<file path="src/rtl/cp0_defs.sv">
// Shared CP0 definitions: register numbers, exception codes, SR/Cause bit positions.
package cp0_defs;

    localparam logic [4:0] REG_SR    = 5'd12;
    localparam logic [4:0] REG_CAUSE = 5'd13;
    localparam logic [4:0] REG_EPC   = 5'd14;
    localparam logic [4:0] REG_PRID  = 5'd15;

    typedef enum logic [4:0] {
        EXC_INT     = 5'd0,
        EXC_ADEL    = 5'd4,
        EXC_ADES    = 5'd5,
        EXC_SYSCALL = 5'd8,
        EXC_RI      = 5'd10,
        EXC_OV      = 5'd12
    } exc_code_e;

    localparam int SR_IE        = 0;
    localparam int SR_EXL       = 1;
    localparam int SR_IM_LO     = 10;
    localparam int CAUSE_EXC_LO = 2;
    localparam int CAUSE_IP_LO  = 10;
    localparam int CAUSE_BD     = 31;

    localparam logic [31:0] HANDLER_ADDR = 32'h0000_4180;

endpackage

</file>
<file path="src/rtl/cp0_exc_ctrl.sv">
// Coprocessor-0 exception/interrupt controller at the M stage: SR/Cause/EPC/PRId,
// zero-latency flush request, mfc0/mtc0 access and eret EXL clearing.
module cp0_exc_ctrl
    import cp0_defs::*;
#(
    parameter logic [31:0] PRID    = 32'h2023_0001,
    parameter int          HWINT_W = 6
) (
    input  logic               clk,
    input  logic               reset,
    input  logic [4:0]         rd_addr,
    input  logic [4:0]         wr_addr,
    input  logic [31:0]        wr_data,
    input  logic               wr_en,
    input  logic [31:0]        vpc,
    input  logic               bd_in,
    input  logic [4:0]         exc_in,
    input  logic [HWINT_W-1:0] hw_int,
    input  logic               exl_clr,
    output logic [31:0]        rd_data,
    output logic [31:0]        epc_out,
    output logic               req
);

    logic [HWINT_W-1:0] im_q, im_d;
    logic               exl_q, exl_d;
    logic               ie_q, ie_d;
    logic               bd_q, bd_d;
    logic [HWINT_W-1:0] ip_q;
    logic [4:0]         code_q, code_d;
    logic [31:0]        epc_q, epc_d;

    logic        int_req, exc_req;
    logic [31:0] victim_pc;
    logic [31:0] sr_val, cause_val;

    assign int_req = ie_q & ~exl_q & |(hw_int & im_q);
    assign exc_req = (exc_in != 5'd0) & ~exl_q;
    assign req     = int_req | exc_req;

    // A delay-slot victim restarts at its branch; subtraction wraps modulo 2^32.
    assign victim_pc = bd_in ? (vpc - 32'd4) : vpc;

    always_comb begin
        // NOTE: every signal gets a default first so no path leaves it unassigned (no latch).
        im_d   = im_q;
        exl_d  = exl_q;
        ie_d   = ie_q;
        bd_d   = bd_q;
        code_d = code_q;
        epc_d  = epc_q;
        if (req) begin
            exl_d  = 1'b1;
            bd_d   = bd_in;
            code_d = int_req ? EXC_INT : exc_in;
            epc_d  = victim_pc & ~32'd3;
        end else begin
            if (wr_en && wr_addr == REG_SR) begin
                im_d  = wr_data[SR_IM_LO +: HWINT_W];
                exl_d = wr_data[SR_EXL];
                ie_d  = wr_data[SR_IE];
            end
            if (wr_en && wr_addr == REG_EPC) begin
                epc_d = wr_data;
            end
            if (exl_clr) begin
                exl_d = 1'b0;
            end
        end
    end

    always_ff @(posedge clk or negedge reset) begin
        if (!reset) begin
            im_q   <= '0;
            exl_q  <= 1'b0;
            ie_q   <= 1'b0;
            bd_q   <= 1'b0;
            ip_q   <= '0;
            code_q <= 5'd0;
            epc_q  <= 32'd0;
        end else begin
            // NOTE: sequential state uses non-blocking assignments so all flops update together.
            im_q   <= im_d;
            exl_q  <= exl_d;
            ie_q   <= ie_d;
            bd_q   <= bd_d;
            ip_q   <= hw_int;
            code_q <= code_d;
            epc_q  <= epc_d;
        end
    end

    always_comb begin
        sr_val                            = 32'd0;
        sr_val[SR_IM_LO +: HWINT_W]       = im_q;
        sr_val[SR_EXL]                    = exl_q;
        sr_val[SR_IE]                     = ie_q;
        cause_val                         = 32'd0;
        cause_val[CAUSE_BD]               = bd_q;
        cause_val[CAUSE_IP_LO +: HWINT_W] = ip_q;
        cause_val[CAUSE_EXC_LO +: 5]      = code_q;
    end

    always_comb begin
        case (rd_addr)
            REG_SR:    rd_data = sr_val;
            REG_CAUSE: rd_data = cause_val;
            REG_EPC:   rd_data = epc_q;
            REG_PRID:  rd_data = PRID;
            default:   rd_data = 32'd0;
        endcase
    end

    // Lets an eret directly behind an mtc0 EPC see the new target without a stall.
    assign epc_out = (wr_en && wr_addr == REG_EPC && !req) ? wr_data : epc_q;

endmodule

</file>
<file path="config.mk">
export PLATFORM = ihp-sg13g2
export DESIGN_NAME = cp0_exc_ctrl
export DESIGN_NICKNAME = d
export VERILOG_FILES = /design/src/rtl/cp0_defs.sv /design/src/rtl/cp0_exc_ctrl.sv
export SDC_FILE = /design/constraint.sdc
export NUM_CORES = 1
export LEC_CHECK = 0
export ABC_AREA = 1
export BUFFER_PORTS_ARGS = -buffer_cell sg13g2_buf_1
export CAP_MARGIN = 25
export CORE_UTILIZATION = 45
export DETAILED_ROUTE_END_ITERATION = 7
export PLACE_DENSITY = 0.83
export RECOVER_POWER = 50
export SLEW_MARGIN = 20
export SYNTH_ARGS = -nofsm -noshare
export SYNTH_HDL_FRONTEND = slang
export SYNTH_SLANG_ARGS = --single-unit
</file>
<file path="constraint.sdc">
create_clock -name clk -period 1.1 [get_ports clk]
set_input_delay 0.055 -clock clk [delete_from_list [all_inputs] [get_ports clk]]
set_output_delay 0.055 -clock clk [all_outputs]
set_load 0.02 [all_outputs]
</file>
<file path="ihp-sg13g2_excerpts/config.mk">
# Excerpt of ihp-sg13g2/config.mk
# A value set with ?= is a default, which the design's own settings replace.
export DONT_USE_CELLS += \
sg13g2_lgcp_1 \
sg13g2_sighold \
sg13g2_slgcp_1 \
sg13g2_dfrbp_2
export CORE_MARGIN ?= 17.5
export PLACE_DENSITY ?= 0.65
export MIN_ROUTING_LAYER    ?= Metal2
export MAX_ROUTING_LAYER    ?= Metal5
</file>
<file path="ihp-sg13g2_excerpts/tech.lef">
# Excerpt of ihp-sg13g2/lef/sg13g2_tech.lef
LAYER Metal2
  TYPE ROUTING ;
  DIRECTION VERTICAL ;
  PITCH 0.48 ;
  WIDTH 0.20 ;
END Metal2
LAYER Metal3
  TYPE ROUTING ;
  DIRECTION HORIZONTAL ;
  PITCH 0.42 ;
  WIDTH 0.20 ;
END Metal3
LAYER Metal4
  TYPE ROUTING ;
  DIRECTION VERTICAL ;
  PITCH 0.48 ;
  WIDTH 0.20 ;
END Metal4
LAYER Metal5
  TYPE ROUTING ;
  DIRECTION HORIZONTAL ;
  PITCH 0.42 ;
  WIDTH 0.20 ;
END Metal5
# Excerpt of ihp-sg13g2/lef/sg13g2_stdcell.lef
SITE CoreSite
  CLASS CORE ;
  SIZE 0.48 BY 3.78 ;
END CoreSite
</file>
<file path="ihp-sg13g2_excerpts/setRC.tcl">
# Excerpt of ihp-sg13g2/setRC.tcl
# kohm/um and pF/um, for estimates until the routed wires are extracted.
set_layer_rc -layer Metal2 -resistance 2.53519E-03 -capacitance 1.69121E-04
set_layer_rc -layer Metal3 -resistance 1.54329E-03 -capacitance 1.82832E-04
set_layer_rc -layer Metal4 -resistance 6.31424E-04 -capacitance 1.66454E-04
set_layer_rc -layer Metal5 -resistance 6.84051E-04 -capacitance 8.57431E-05
set_wire_rc -signal -resistance 2.07259E-03 -capacitance 1.73072E-04
set_wire_rc -clock -resistance 2.48603E-03 -capacitance 1.44812E-04
</file>
<file path="ihp-sg13g2_excerpts/cells.lib">
/* Parts of the Liberty data used for synthesis and timing (excerpt, values as in the source).
   Cells: for some kinds of gate, the type with the most instances after synthesis of the first run.
   It also covers part of the worst setup path after synthesis of the first run. Delay tables are
   given for some arcs of that path, cut to the rows and columns near its slews and loads. Where
   several tables fit an arc's edges, the slowest sets its delay; tables that set no delay on this
   path are left out. The other tables are samples, cut to their first index points. Other cells,
   attributes and tables are omitted. */
/* ihp-sg13g2/lib/sg13g2_stdcell_typ_1p20V_25C.lib */
library (sg13g2_stdcell_typ_1p20V_25C) {
  delay_model : table_lookup;
  capacitive_load_unit (1,pf);
  leakage_power_unit : "1pW";
  time_unit : "1ns";
  voltage_unit : "1V";
  nom_temperature : 25;
  nom_voltage : 1.2;
  operating_conditions (sg13g2_stdcell_typ_1p20V_25C) {
    process : 1;
    temperature : 25;
    voltage : 1.2;
  }
  power_lut_template (POWER_7x7ds1) {
    variable_1 : input_transition_time;
    variable_2 : total_output_net_capacitance;
  }
  lu_table_template (TIMING_DELAY_7x7ds1) {
    variable_1 : input_net_transition;
    variable_2 : total_output_net_capacitance;
  }
  cell (sg13g2_buf_2) {
    area : 9.072;
    pin (X) {
      direction : "output";
      function : "A";
      timing () {
        related_pin : "A";
        timing_sense : positive_unate;
        timing_type : combinational;
        cell_rise (TIMING_DELAY_7x7ds1) {
          index_1 ("0.0186, 0.0966");
          index_2 ("0.001, 0.0468");
          values ( \
            "0.0560683, 0.126202", \
            "0.0935084, 0.164723" \
          );
        }
      }
    }
    pin (A) {
      direction : "input";
      capacitance : 0.00261926;
    }
  }
  cell (sg13g2_buf_8) {
    area : 23.5872;
    pin (X) {
      direction : "output";
      function : "A";
      timing () {
        related_pin : "A";
        timing_sense : positive_unate;
        timing_type : combinational;
        cell_rise (TIMING_DELAY_7x7ds1) {
          index_1 ("0.0186, 0.0966");
          index_2 ("0.001, 0.1872");
          values ( \
            "0.0558704, 0.128711", \
            "0.0936785, 0.167695" \
          );
        }
      }
    }
    pin (A) {
      direction : "input";
      capacitance : 0.00856578;
    }
  }
  cell (sg13g2_dfrbpq_1) {
    area : 48.9888;
    pin (Q) {
      direction : "output";
      function : "IQ";
      timing () {
        related_pin : "CLK";
        timing_sense : non_unate;
        timing_type : rising_edge;
        cell_fall (TIMING_DELAY_7x7ds1) {
          index_1 ("0.0186, 0.0966, 0.174");
          index_2 ("0.001, 0.0234");
          values ( \
            "0.154285, 0.209118", \
            "0.191894, 0.246853", \
            "0.217177, 0.272107" \
          );
        }
      }
    }
    pin (CLK) {
      direction : "input";
      capacitance : 0.00276968;
    }
    pin (D) {
      direction : "input";
      capacitance : 0.00141962;
    }
    pin (RESET_B) {
      direction : "input";
      capacitance : 0.00508666;
    }
    ff (IQ,IQN) {
      clear : "RESET_B'";
      clocked_on : "CLK";
      next_state : "D";
    }
  }
  cell (sg13g2_inv_1) {
    area : 5.4432;
    cell_leakage_power : 63.0032;
    pin (Y) {
      direction : "output";
      function : "!(A)";
    }
    pin (A) {
      direction : "input";
      capacitance : 0.00286745;
    }
  }
  cell (sg13g2_mux2_1) {
    area : 18.144;
    pin (X) {
      direction : "output";
      function : "(!S*A0)+(S*A1)";
      timing () {
        related_pin : "S";
        timing_sense : negative_unate;
        timing_type : combinational;
        when : "(A0 * !A1)";
        cell_fall (TIMING_DELAY_7x7ds1) {
          index_1 ("0.0186, 0.0966");
          index_2 ("0.001, 0.0234, 0.039");
          values ( \
            "0.138607, 0.204684, 0.240811", \
            "0.171992, 0.237997, 0.274246" \
          );
        }
      }
    }
    pin (A0) {
      direction : "input";
      capacitance : 0.00278055;
    }
    pin (A1) {
      direction : "input";
      capacitance : 0.00288461;
    }
    pin (S) {
      direction : "input";
      capacitance : 0.00505031;
    }
  }
  cell (sg13g2_nand2_1) {
    area : 7.2576;
    cell_leakage_power : 81.2456;
    pin (Y) {
      direction : "output";
      function : "!(A*B)";
      internal_power () {
        related_pin : "B";
        rise_power (POWER_7x7ds1) {
          index_1 ("0.0186, 0.0966, 0.174");
          index_2 ("0.001, 0.0234, 0.039");
          values ( \
            "0.00191815, 0.00206323, 0.00203896", \
            "0.00176814, 0.00192937, 0.00193448", \
            "0.00188254, 0.00186873, 0.00190522" \
          );
        }
      }
    }
    pin (A) {
      direction : "input";
      capacitance : 0.00288593;
    }
    pin (B) {
      direction : "input";
      capacitance : 0.00297812;
    }
  }
  cell (sg13g2_nand2_2) {
    area : 10.8864;
    pin (Y) {
      direction : "output";
      function : "!(A*B)";
      timing () {
        related_pin : "B";
        timing_sense : negative_unate;
        timing_type : combinational;
        cell_fall (TIMING_DELAY_7x7ds1) {
          index_1 ("0.0186, 0.0966, 0.174");
          index_2 ("0.001, 0.0468");
          values ( \
            "0.0335398, 0.133185", \
            "0.0573555, 0.170153", \
            "0.0707263, 0.201703" \
          );
        }
      }
    }
    pin (A) {
      direction : "input";
      capacitance : 0.00559162;
    }
    pin (B) {
      direction : "input";
      capacitance : 0.00571313;
    }
  }
  cell (sg13g2_nor2_2) {
    area : 10.8864;
    pin (Y) {
      direction : "output";
      function : "!(A+B)";
      timing () {
        related_pin : "B";
        timing_sense : negative_unate;
        timing_type : combinational;
        cell_rise (TIMING_DELAY_7x7ds1) {
          index_1 ("0.0186, 0.0966, 0.174");
          index_2 ("0.001, 0.0234");
          values ( \
            "0.0310609, 0.0993172", \
            "0.0515849, 0.133242", \
            "0.062146, 0.161613" \
          );
        }
      }
    }
    pin (A) {
      direction : "input";
      capacitance : 0.00580332;
    }
    pin (B) {
      direction : "input";
      capacitance : 0.00560432;
    }
  }
  cell (sg13g2_o21ai_1) {
    area : 9.072;
    cell_leakage_power : 126.64;
    pin (Y) {
      direction : "output";
      function : "!((A1+A2)*B1)";
      timing () {
        related_pin : "A1";
        timing_sense : negative_unate;
        timing_type : combinational;
        cell_rise (TIMING_DELAY_7x7ds1) {
          index_1 ("0.0186, 0.0966");
          index_2 ("0.001, 0.0234");
          values ( \
            "0.0668415, 0.223627", \
            "0.0953483, 0.256032" \
          );
        }
      }
      internal_power () {
        related_pin : "B1";
        rise_power (POWER_7x7ds1) {
          index_1 ("0.0186, 0.0966");
          index_2 ("0.001, 0.0234");
          values ( \
            "0.00172614, 0.00224959", \
            "0.00156982, 0.00200902" \
          );
        }
      }
    }
    pin (A1) {
      direction : "input";
      capacitance : 0.00337155;
    }
    pin (A2) {
      direction : "input";
      capacitance : 0.0033406;
    }
    pin (B1) {
      direction : "input";
      capacitance : 0.00320963;
    }
  }
}
</file>
Use of the excerpt's cells after synthesis of the first run

Instances and area:

| library cell                  | number | area of all instances (um2) |
|---|---|---|
| nand2_1                       | 124    | 899.9 |
| o21ai_1                       | 69     | 626.0 |
| inv_1                         | 65     | 353.8 |
| dfrbpq_1                      | 52     | 2547.4 |
| mux2_1                        | 10     | 181.4 |
| buf_8                         | 8      | 188.7 |
| nor2_2                        | 4      | 43.5 |
| buf_2                         | 4      | 36.3 |
| nand2_2                       | 3      | 32.7 |
| types not in the excerpt (20) | 173    | 1618.1 |
| all cells                     | 512    | 6527.8 |

Slew, load and delay along the worst setup path after synthesis of the first run

No wires, ideal clock.

Path type: register -> output
Clock arrival at the launching flip-flop: 0.0000 ns

Arc by arc:

| library cell | arc      | edge in and out | input transition (ns) | load (pF) | cell delay (ns) |
|---|---|---|---|---|---|
| dfrbpq_1     | CLK -> Q | rise -> fall    | 0.0000                | 0.0084    | 0.1635 |
| nand2_1      | A -> Y   | fall -> rise    | 0.0358                | 0.0031    | 0.0338 |
| nand3_1      | C -> Y   | rise -> fall    | 0.0263                | 0.0033    | 0.0735 |
| o21ai_1      | A1 -> Y  | fall -> rise    | 0.0531                | 0.0027    | 0.0912 |
| buf_2        | A -> X   | rise -> rise    | 0.0680                | 0.0214    | 0.1114 |
| nand2_2      | B -> Y   | rise -> fall    | 0.0562                | 0.0211    | 0.0914 |
| nor2_2       | B -> Y   | fall -> rise    | 0.0758                | 0.0087    | 0.0730 |
| buf_8        | A -> X   | rise -> rise    | 0.0631                | 0.0530    | 0.0980 |
| buf_8        | A -> X   | rise -> rise    | 0.0412                | 0.0366    | 0.0808 |
| mux2_1       | S -> X   | rise -> fall    | 0.0325                | 0.0200    | 0.2006 |

Arrival time: 1.0173 ns
Required time: 1.0450 ns
Slack: 0.0277 ns

==> results of run 1 <==
==> layout make-up <==
| class | count | share of cell area, % |
|---|---|---|
| multi-input cells | 371 | 36.3 |
| clock inverters | 4 | 0.233 |
| flip-flops and latches | 52 | 27.3 |
| repair buffers | 287 | 30.7 |
| inverters | 67 | 4.00 |
| clock buffers | 9 | 1.40 |
==> worst paths after layout <==
path	startpoint	endpoint	slack (ps)	cells after the start
hold reg to reg	epc_q[22]	epc_q[22]	320	2
hold / removal	exc_in[4]	code_q[4]	30	3
min in group asynchronous	reset	epc_q[21]	100	1
setup reg to reg	im_q[3]	epc_q[15]	-220	11
max in group asynchronous	reset	epc_q[18]	440	3
setup / recovery	im_q[3]	epc_out[12]	-400	9
==> tightest hold or removal path, stage by stage <==
cell     delay, ps
buf_1           70
nand3_1         50
o21ai_1         50
==> power by group <==
part | total [W] | internal (W) | switching [W]
registers | 0.00385 | 0.00356 | 0.000292
clock network | 0.000733 | 0.000313 | 0.000420
logic | 0.00335 | 0.00161 | 0.00174
total | 0.00794 | 0.00548 | 0.00245
==> flip-flops by register name, summed over array words and instances (netlist names) <==
name / flops
epc_q: 32
exl_q: 1
ip_q: 6
im_q: 6
ie_q: 1
bd_q: 1
code_q: 5
==> cells in the mapped netlist, drive strengths merged <==
cell type	instances	area (µm²)
xnor2	2	29.0
xor2	1	14.5
mux2	10	181
a22oi	10	108
nand4	3	32.7
nand3b	1	12.7
nor4	3	43.5
nor2b	16	160
inv	67	368
buf	22	348
o21ai	69	626
a21oi	13	118
nor2	49	370
dfrbpq	52	2550
and2	3	27.2
nand2b	10	96.2
nand2	127	933
nand3	44	399
nor3	10	112
==> metrics by stage <==
stage / hold WS, ps / TNS [ps] / std cells / util (%) / total power, W
finish: 31.4 / -17330 / 790 / 66.4 / 0.00794
global route: 29.7 / -23950 / 790 / 66.4 / 0.00836
CTS: -91.4 / -20820 / 789 / 65.2 / 0.00779
detailed placement: 155 / -7290 / 760 / 59.3 / 0.00646
global placement: 153 / -1790 / 760 / 59.3 / 0.00634
floorplan: 87.2 / 0 / 512 / - / 0.00548
==> repair_timing <==
action / CTS / global route
hold endpoints to repair: 6 / 2
setup buffers: 25 / 9
setup endpoints to repair: 79 / 80
cloned: 0 / 0
pin swaps: 12 / 6
resized for setup: 95 / 18
hold buffers: 5 / 2
==> kinds of logic (layout without fill, tap and decap cells) <==
| logic type | count (synthesis) | after routing | synth area share, % |
|---|---|---|---|
| multiplexers | 10 | 10 | 2.78 |
| AND/OR/NAND/NOR | 266 | 266 | 33.5 |
| flip-flops | 52 | 52 | 39.0 |
| buffers and inverters | 89 | 367 | 11.0 |
| AO/OA/AOI/OAI | 92 | 92 | 13.1 |
| XOR/XNOR | 3 | 3 | 0.667 |
==> metal layers <==
layer   wire (µm)  GRT usage (%)  vias up  share of wire (%)
Metal1          -              -     2250                  -
Metal2      10100           26.9     2014                 53
Metal3       7920           15.8      193                 41
Metal4       1140              0        0                6.0
Metal5          0              0        -                  0
==> results.toml, run 1 <==
[critical_path]
worstPathRequired_ps = 1040
cp.arrival_ps = 1440
crit_fanout = 8
max_stage_delay_ps = 190
slowest_stage = "dfrbpq_1"
critical_path_class = "flip-flop to primary output"
crit_path_end_kind = "primary output"
crit_top_cell = "buf_8"
path_delay_family = "simple AND/OR/NAND/NOR gates"
crit_chain = "nand2_1 > nand3_1 > o21ai_1 > nand2_2 > nor2_2 > buf_2 > buf_8 > mux2_1 > buf_8"
critical_path_buf_inv_count = 3
worstSetupStartpointType = "flip-flop"

[timing]
drv_fanout = 0
slew_headroom_pct = 90.4
grt_setup_unrepaired = "yes"
timing.final.ws_setup_ps = -399
hold_viol_final = 0
setup_viol = 79
max_freq_ghz = 0.667
fin_crit_ps = 1500
fin_worst_skew_ps = 5.35
min_period_over_period_pct = 136
worstMarginPinSlew_ps = 240
slew_viol_final = 0

[clock_tree]
clk_path_buf_depth = 2
clkSinkCount = 52
cts_buffers = 9
cts_tree = "done"
h-tree-depth = 3
cts_root_buf = "buf_4"
worstSkewPairLatency_ps = 230
path_clk_slew_ps = 50

[routing]
wirelength_um = 19100
first_iter_violations = 327
route.detailed.drc = 0
first_pass_iters = 4
num_vias = 4457
viasPerCell = 5.64
wl_per_cell_um = 24.2
ant_nets = 0

[floorplan]
dieHeight_um = 155
dieArea_um2 = 24200
start_util_pct = 46.4
die_w_um = 155
row_count = 31
ioPinCount = 155
floorplan.tapcells = 0
core-area_um2 = 14100

[hold_path]
min_path_type = "input pin to flip-flop"

[final_layout]
fin_area_um2 = 9340
most-common-layout-cells = "buf_1 (209), nand2_1 (95), o21ai_1 (69)"
drive_above_1_share_pct = 16.8
num-fill-cells = 719
antennaDiodeCount = 0
multi_input_area_um2 = 3390
nNetsFinal = 878
register_area_um2 = 2550
area_delta_synth_final_pct = 43.0
final_common_cell = "buf_1"

[yosys]
syn_inst = 512
syn_nets = 602
ys_types = 29
avgSynthCellArea_um2 = 12.8
synth_area_um2 = 6530
synth_warnings = 1
seq_area_frac_synth_pct = 39.0
ys_seq_elements = 52

[outcome]
status = "finished with violations"
violations = "negative setup slack"

[job]
maxCapViolations = 0

[placement]
place_area_um2 = 8330
pre_cts_ws_ps = -163
gp_congestion = 0.560
portBuffers = 152
dp.final_hpwl_um = 15500

[global_routing]
antenna_found_initial = 0
track_usage_pct = 10.4
grt_start_max_net_pins = 9
grt_pass1_vias = 4346
grt_pass1_wl_um = 28600
gr-total-overflow = 0

[power]
peakVddDrop_v = 0.0141
powerDensity_nw_per_um2 = 850
leakage_nw = 366
Power figures use the tool's default switching activity.
==> inputs of run 2 (changes only) <==
==> constraint.sdc (replaced) <==
create_clock -name clk -period 1.1 [get_ports clk]
set_input_delay 0.11 -clock clk [delete_from_list [all_inputs] [get_ports clk]]
set_output_delay 0.11 -clock clk [all_outputs]
set_load 0.02 [all_outputs]
==> results.toml, run 2 (synthesized netlist as in run 1, its figures left out) <==
[critical_path]
rr_endpoint = "epc_q[23]"
crit_path_end_kind = "primary output"
r2r_start = "im_q[0]"
reg2reg_slack_ps = -210
worstPathRequired_ps = 990
r2r_cells = 10
critical_path_class = "flip-flop to primary output"
crit_fanout = 7
cp.arrival_ps = 1420
worstSetupStartpointType = "flip-flop"

[timing]
grt_setup_unrepaired = "yes"
drv_fanout = 0
setup_viol = 79
slew_viol_final = 0
tns_ps = -18650
worstMarginPinSlew_ps = 238
slew_headroom_pct = 90.5
timing.final.ws_setup_ps = -430
fin_worst_hold_slack_ps = 63.9
hold_viol_final = 0
fin_crit_ps = 1530
fin_worst_skew_ps = 9.99
max_freq_ghz = 0.654
min_period_over_period_pct = 139

[routing]
ant_nets = 0
num_vias = 4484
wirelength_um = 19400
wl_per_cell_um = 23.9
first_pass_iters = 4
first_iter_violations = 418
viasPerCell = 5.53
route.detailed.drc = 0

[power]
intPower_w = 0.00519
combPwrFrac_pct = 39.1
p_clk_share_pct = 10.0
leakage_nw = 362
p_switching_w = 0.00235
powerDensity_nw_per_um2 = 814
sw_frac_of_total_pct = 31.2
seq_power_share_pct = 50.8
peakVddDrop_v = 0.0222

[floorplan]
start_util_pct = 46.4
dieHeight_um = 155
floorplan.tapcells = 0
die_w_um = 155
core-area_um2 = 14100
ioPinCount = 155
dieArea_um2 = 24200
row_count = 31

[final_layout]
antennaDiodeCount = 0
largest_register_ffs = 32
num-fill-cells = 735
final_common_cell = "buf_1"
area_delta_synth_final_pct = 41.8
most-common-layout-cells = "buf_1 (231), nand2_1 (101), o21ai_1 (69)"
fin_area_um2 = 9260
post-route-util_pct = 65.8
largestRegisters = "epc_q (32), im_q (6), ip_q (6)"
drive_above_1_share_pct = 16.3
nNetsFinal = 899
top_register = "epc_q"

[placement]
dp.final_hpwl_um = 16100
place_area_um2 = 8560
pre_cts_ws_ps = -233
gp_congestion = 0.576
portBuffers = 152

[outcome]
violations = "negative setup slack"
status = "finished with violations"

[global_routing]
antenna_found_initial = 0
gr-total-overflow = 0
grt_pass1_vias = 4397
grt_pass1_wl_um = 29400
track_usage_pct = 10.7
grt_start_max_net_pins = 9

[hold_path]
hold_path_startpoint = "wr_data[1]"
min_path_type = "input pin to flip-flop"
hold-path-cell-count = 3
hold_end = "exl_q"

[clock_tree]
clkSinkCount = 52
cts_buffers = 9
worstSkewPairLatency_ps = 240
path_clk_slew_ps = 50
h-tree-depth = 3
cts_root_buf = "buf_4"
clk_path_buf_depth = 2
cts_tree = "done"

[job]
maxCapViolations = 0
==> run 2: cell count changes in the layout (fill, tap and decap cells not counted), moves of 4 or more <==
cell     delta
buf_1      +22
buf_2       +8
buf_8       -7
nand2_1     +6
nand2_2     -6
mux2_1      -4
mux2_2      +4
==> run 2: per-stage QoR <==
| stage | power, W | instances |
|---|---|---|
| 6_report | 0.00754 | 811 |
| 5_1_grt | 0.00796 | 811 |
| 4_1_cts | 0.00745 | 805 |
| 3_5_place_dp | 0.00650 | 784 |
| 3_3_place_gp | 0.00638 | 784 |
| 2_1_floorplan | 0.00550 | 512 |
==> run 2: final cells by class <==
| cell class | count | area [µm²] | area share, % |
|---|---|---|---|
| Timing Repair Buffer | 308 | 2810 | 30.4 |
| Clock inverter | 4 | 21.8 | 0.235 |
| Sequential cell | 52 | 2550 | 27.6 |
| Multi-Input combinational cell | 371 | 3370 | 36.4 |
| Inverter | 67 | 370 | 4.00 |
| Clock buffer | 9 | 131 | 1.41 |
==> run 2: worst max-delay path, stage by stage, from the launching register on <==
cell      delay [ps]
dfrbpq_1         190
nand2_1           40
nand3_1           90
o21ai_1          170
nand2_2           80
nor2_2           120
buf_8            130
buf_16            80
mux2_2           180
buf_8             90
==> run 2: what timing repair did <==
| action | in CTS | in global routing |
|---|---|---|
| gates resized for setup | 54 | 31 |
| setup buffers | 3 | 8 |
| endpoints found under the hold margin | 6 | 1 |
| hold buffers | 5 | 1 |
| setup endpoints to repair | 79 | 93 |
| pin swaps | 2 | 2 |
==> run 2: metal layers <==
metal | wire (µm) | global-route usage, % | up-vias
Metal5 | 0 | 0 | -
Metal4 | 965 | 0.114 | 0
Metal3 | 7860 | 15.6 | 176
Metal2 | 10500 | 28.7 | 2015
Metal1 | - | - | 2293
==> run 2: power by group through the flow <==
stage | sequential, W | combinational (W) | clock [W]
floorplan | 0.00377 | 0.00173 | 0
detailed placement | 0.00386 | 0.00264 | 0
finish | 0.00383 | 0.00295 | 0.000755
global route | 0.00389 | 0.00323 | 0.000840
CTS | 0.00383 | 0.00286 | 0.000765
global placement | 0.00383 | 0.00255 | 0
==> run 2: how the worst max path moves through the flow <==
stage | end | from | cells past startpoint
floorplan | epc_out[11] | im_q[0] | 9
global placement | epc_q[19] | hw_int[3] | 11
detailed placement | epc_q[2] | hw_int[0] | 11
CTS | epc_out[17] | im_q[3] | 10
global route | epc_out[12] | im_q[0] | 9
finish | epc_out[12] | im_q[0] | 9
==> inputs of run 3 (changes only) <==
Settings changed: CORE_UTILIZATION 45 to 46, PLACE_DENSITY 0.83 to 0.85.
==> results.toml, run 3 (synthesized netlist as in run 1, its figures left out) <==
[critical_path]
critical_path_class = "flip-flop to primary output"
path_delay_family = "buffers and inverters"
slowest_stage = "dfrbpq_2"
startpoint = "im_q[5]"
worstPathRequired_ps = 990
worstSetupStartpointType = "flip-flop"
crit_chain = "nand2_2 > nand3_1 > o21ai_1 > nand2_2 > nor2_2 > buf_1 > buf_1 > buf_8 > mux2_2 > buf_4"
cp.arrival_ps = 1480
crit_fanout = 5
crit_path_end_kind = "primary output"
r2r_start = "im_q[5]"
critical_path_buf_inv_count = 4
reg2reg_slack_ps = -210
max_stage_delay_ps = 200

[global_routing]
grt_pass1_wl_um = 31100
grt_start_max_net_pins = 9
antenna_found_initial = 0
track_usage_pct = 11.5
gr-total-overflow = 0
grt_pass1_vias = 4619

[outcome]
status = "finished with violations"
violations = "negative setup slack"

[floorplan]
dieHeight_um = 154
row_count = 31
dieArea_um2 = 23800
core-area_um2 = 13900
die_w_um = 154
floorplan.tapcells = 0
ioPinCount = 155
start_util_pct = 47.0

[timing]
hold_viol_final = 0
fin_worst_skew_ps = 10.5
max_freq_ghz = 0.628
drv_fanout = 0
fin_crit_ps = 1590
min_period_over_period_pct = 145
fin_worst_hold_slack_ps = 49.0
slew_viol_final = 0
timing.final.ws_setup_ps = -492
setup_viol = 78
slew_headroom_pct = 90.3
grt_setup_unrepaired = "yes"
worstMarginPinSlew_ps = 242

[final_layout]
drive_above_1_share_pct = 18.8
final_common_cell = "buf_1"
largestRegisters = "epc_q (32), im_q (6), ip_q (6)"
largest_register_ffs = 32
antennaDiodeCount = 0
layoutNonFillerInstCount = 828
most-common-layout-cells = "buf_1 (232), nand2_1 (97), o21ai_1 (69)"
num-fill-cells = 669
nNetsFinal = 916
top_register = "epc_q"
area_delta_synth_final_pct = 48.2

[routing]
wirelength_um = 20400
route.detailed.drc = 0
wl_per_cell_um = 24.6
dr_wl_metal4_um = 1510
first_pass_iters = 5
drt-metal2-wl_um = 10700
top_layer_used = "Metal4"
num_vias = 4690
viasPerCell = 5.66
first_iter_violations = 326
ant_nets = 0
dr_wl_metal3_um = 8150

[power]
seq_power_share_pct = 48.3
p_switching_w = 0.00248
p_clk_share_pct = 9.6
sw_frac_of_total_pct = 31.2
peakVddDrop_v = 0.0186
leakage_nw = 342
powerDensity_nw_per_um2 = 820
intPower_w = 0.00546
combPwrFrac_pct = 42.0

[hold_path]
hold_path_startpoint = "wr_data[1]"
min_path_type = "input pin to flip-flop"

[clock_tree]
clk_path_buf_depth = 2
path_clk_slew_ps = 60
cts_root_buf = "buf_4"
h-tree-depth = 3
cts_tree = "done"
cts_buffers = 9
worstSkewPairLatency_ps = 240
clkSinkCount = 52

[job]
maxCapViolations = 0

[placement]
placed_cells = 783
gp_congestion = 0.561
portBuffers = 152
dp.final_hpwl_um = 15600
==> run 3: routing by layer <==
layer | global-route usage, % | up-vias
Metal3 | 16.5 | 211
Metal2 | 30.2 | 2149
Metal5 | 0 | -
Metal4 | 1.22 | 0
Metal1 | - | 2330
==> run 3: timing repair <==
| item | in CTS | in global routing |
|---|---|---|
| endpoints found under the setup margin | 78 | 99 |
| resized for setup | 94 | 53 |
| setup buffers | 62 | 11 |
| hold buffers | 6 | 0 |
| hold endpoints to repair | 6 | 0 |
| pin swaps | 10 | 9 |
==> run 3: path summary, 6_finish.rpt <==
| check | depth (start not counted) | endpoint |
|---|---|---|
| min in group asynchronous | 1 | epc_q[23] |
| hold / removal | 3 | exl_q |
| max in group asynchronous | 3 | ie_q |
| hold reg to reg | 2 | code_q[3] |
| setup reg to reg | 12 | epc_q[15] |
| setup / recovery | 10 | epc_out[18] |
==> run 3: power groups by stage <==
| stage | registers [W] | logic, W | clock network, W |
|---|---|---|---|
| after CTS | 0.00381 | 0.00301 | 0.000765 |
| after global placement | 0.00382 | 0.00255 | 0 |
| after global routing | 0.00389 | 0.00360 | 0.000861 |
| final | 0.00384 | 0.00334 | 0.000764 |
| after floorplan | 0.00377 | 0.00173 | 0 |
| after detailed placement | 0.00384 | 0.00262 | 0 |
==> run 3: layout make-up <==
class / count / area, µm² / share of cell area (%)
Multi-Input combinational cell: 371 / 3400 / 35.1
Clock buffer: 9 / 131 / 1.35
Timing Repair Buffer: 325 / 3200 / 33.0
Sequential cell: 52 / 2550 / 26.4
Clock inverter: 4 / 21.8 / 0.225
Inverter: 67 / 374 / 3.86
==> run 3: worst reg2reg max path, delay by kind of cell, from the launching register on <==
kind	cells	stage delay (ps)
buffers and inverters	5	420
DFF	1	200
and+or+nand+nor	6	410
AOI/OAI and AO/OA	1	160
==> run 3: per-stage QoR <==
step | power (W) | instance area, µm² | util, % | worst slack (ps) | TNS, ps
4_1_cts | 0.00758 | 9470 | 68.1 | -434 | -19510
5_1_grt | 0.00835 | 9680 | 69.6 | -590 | -26880
2_1_floorplan | 0.00550 | 6540 | - | -20.5 | -150
3_3_place_gp | 0.00637 | 8490 | 61.1 | -204 | -10060
3_5_place_dp | 0.00646 | 8490 | 61.1 | -257 | -13040
6_report | 0.00794 | 9680 | 69.6 | -492 | -20110
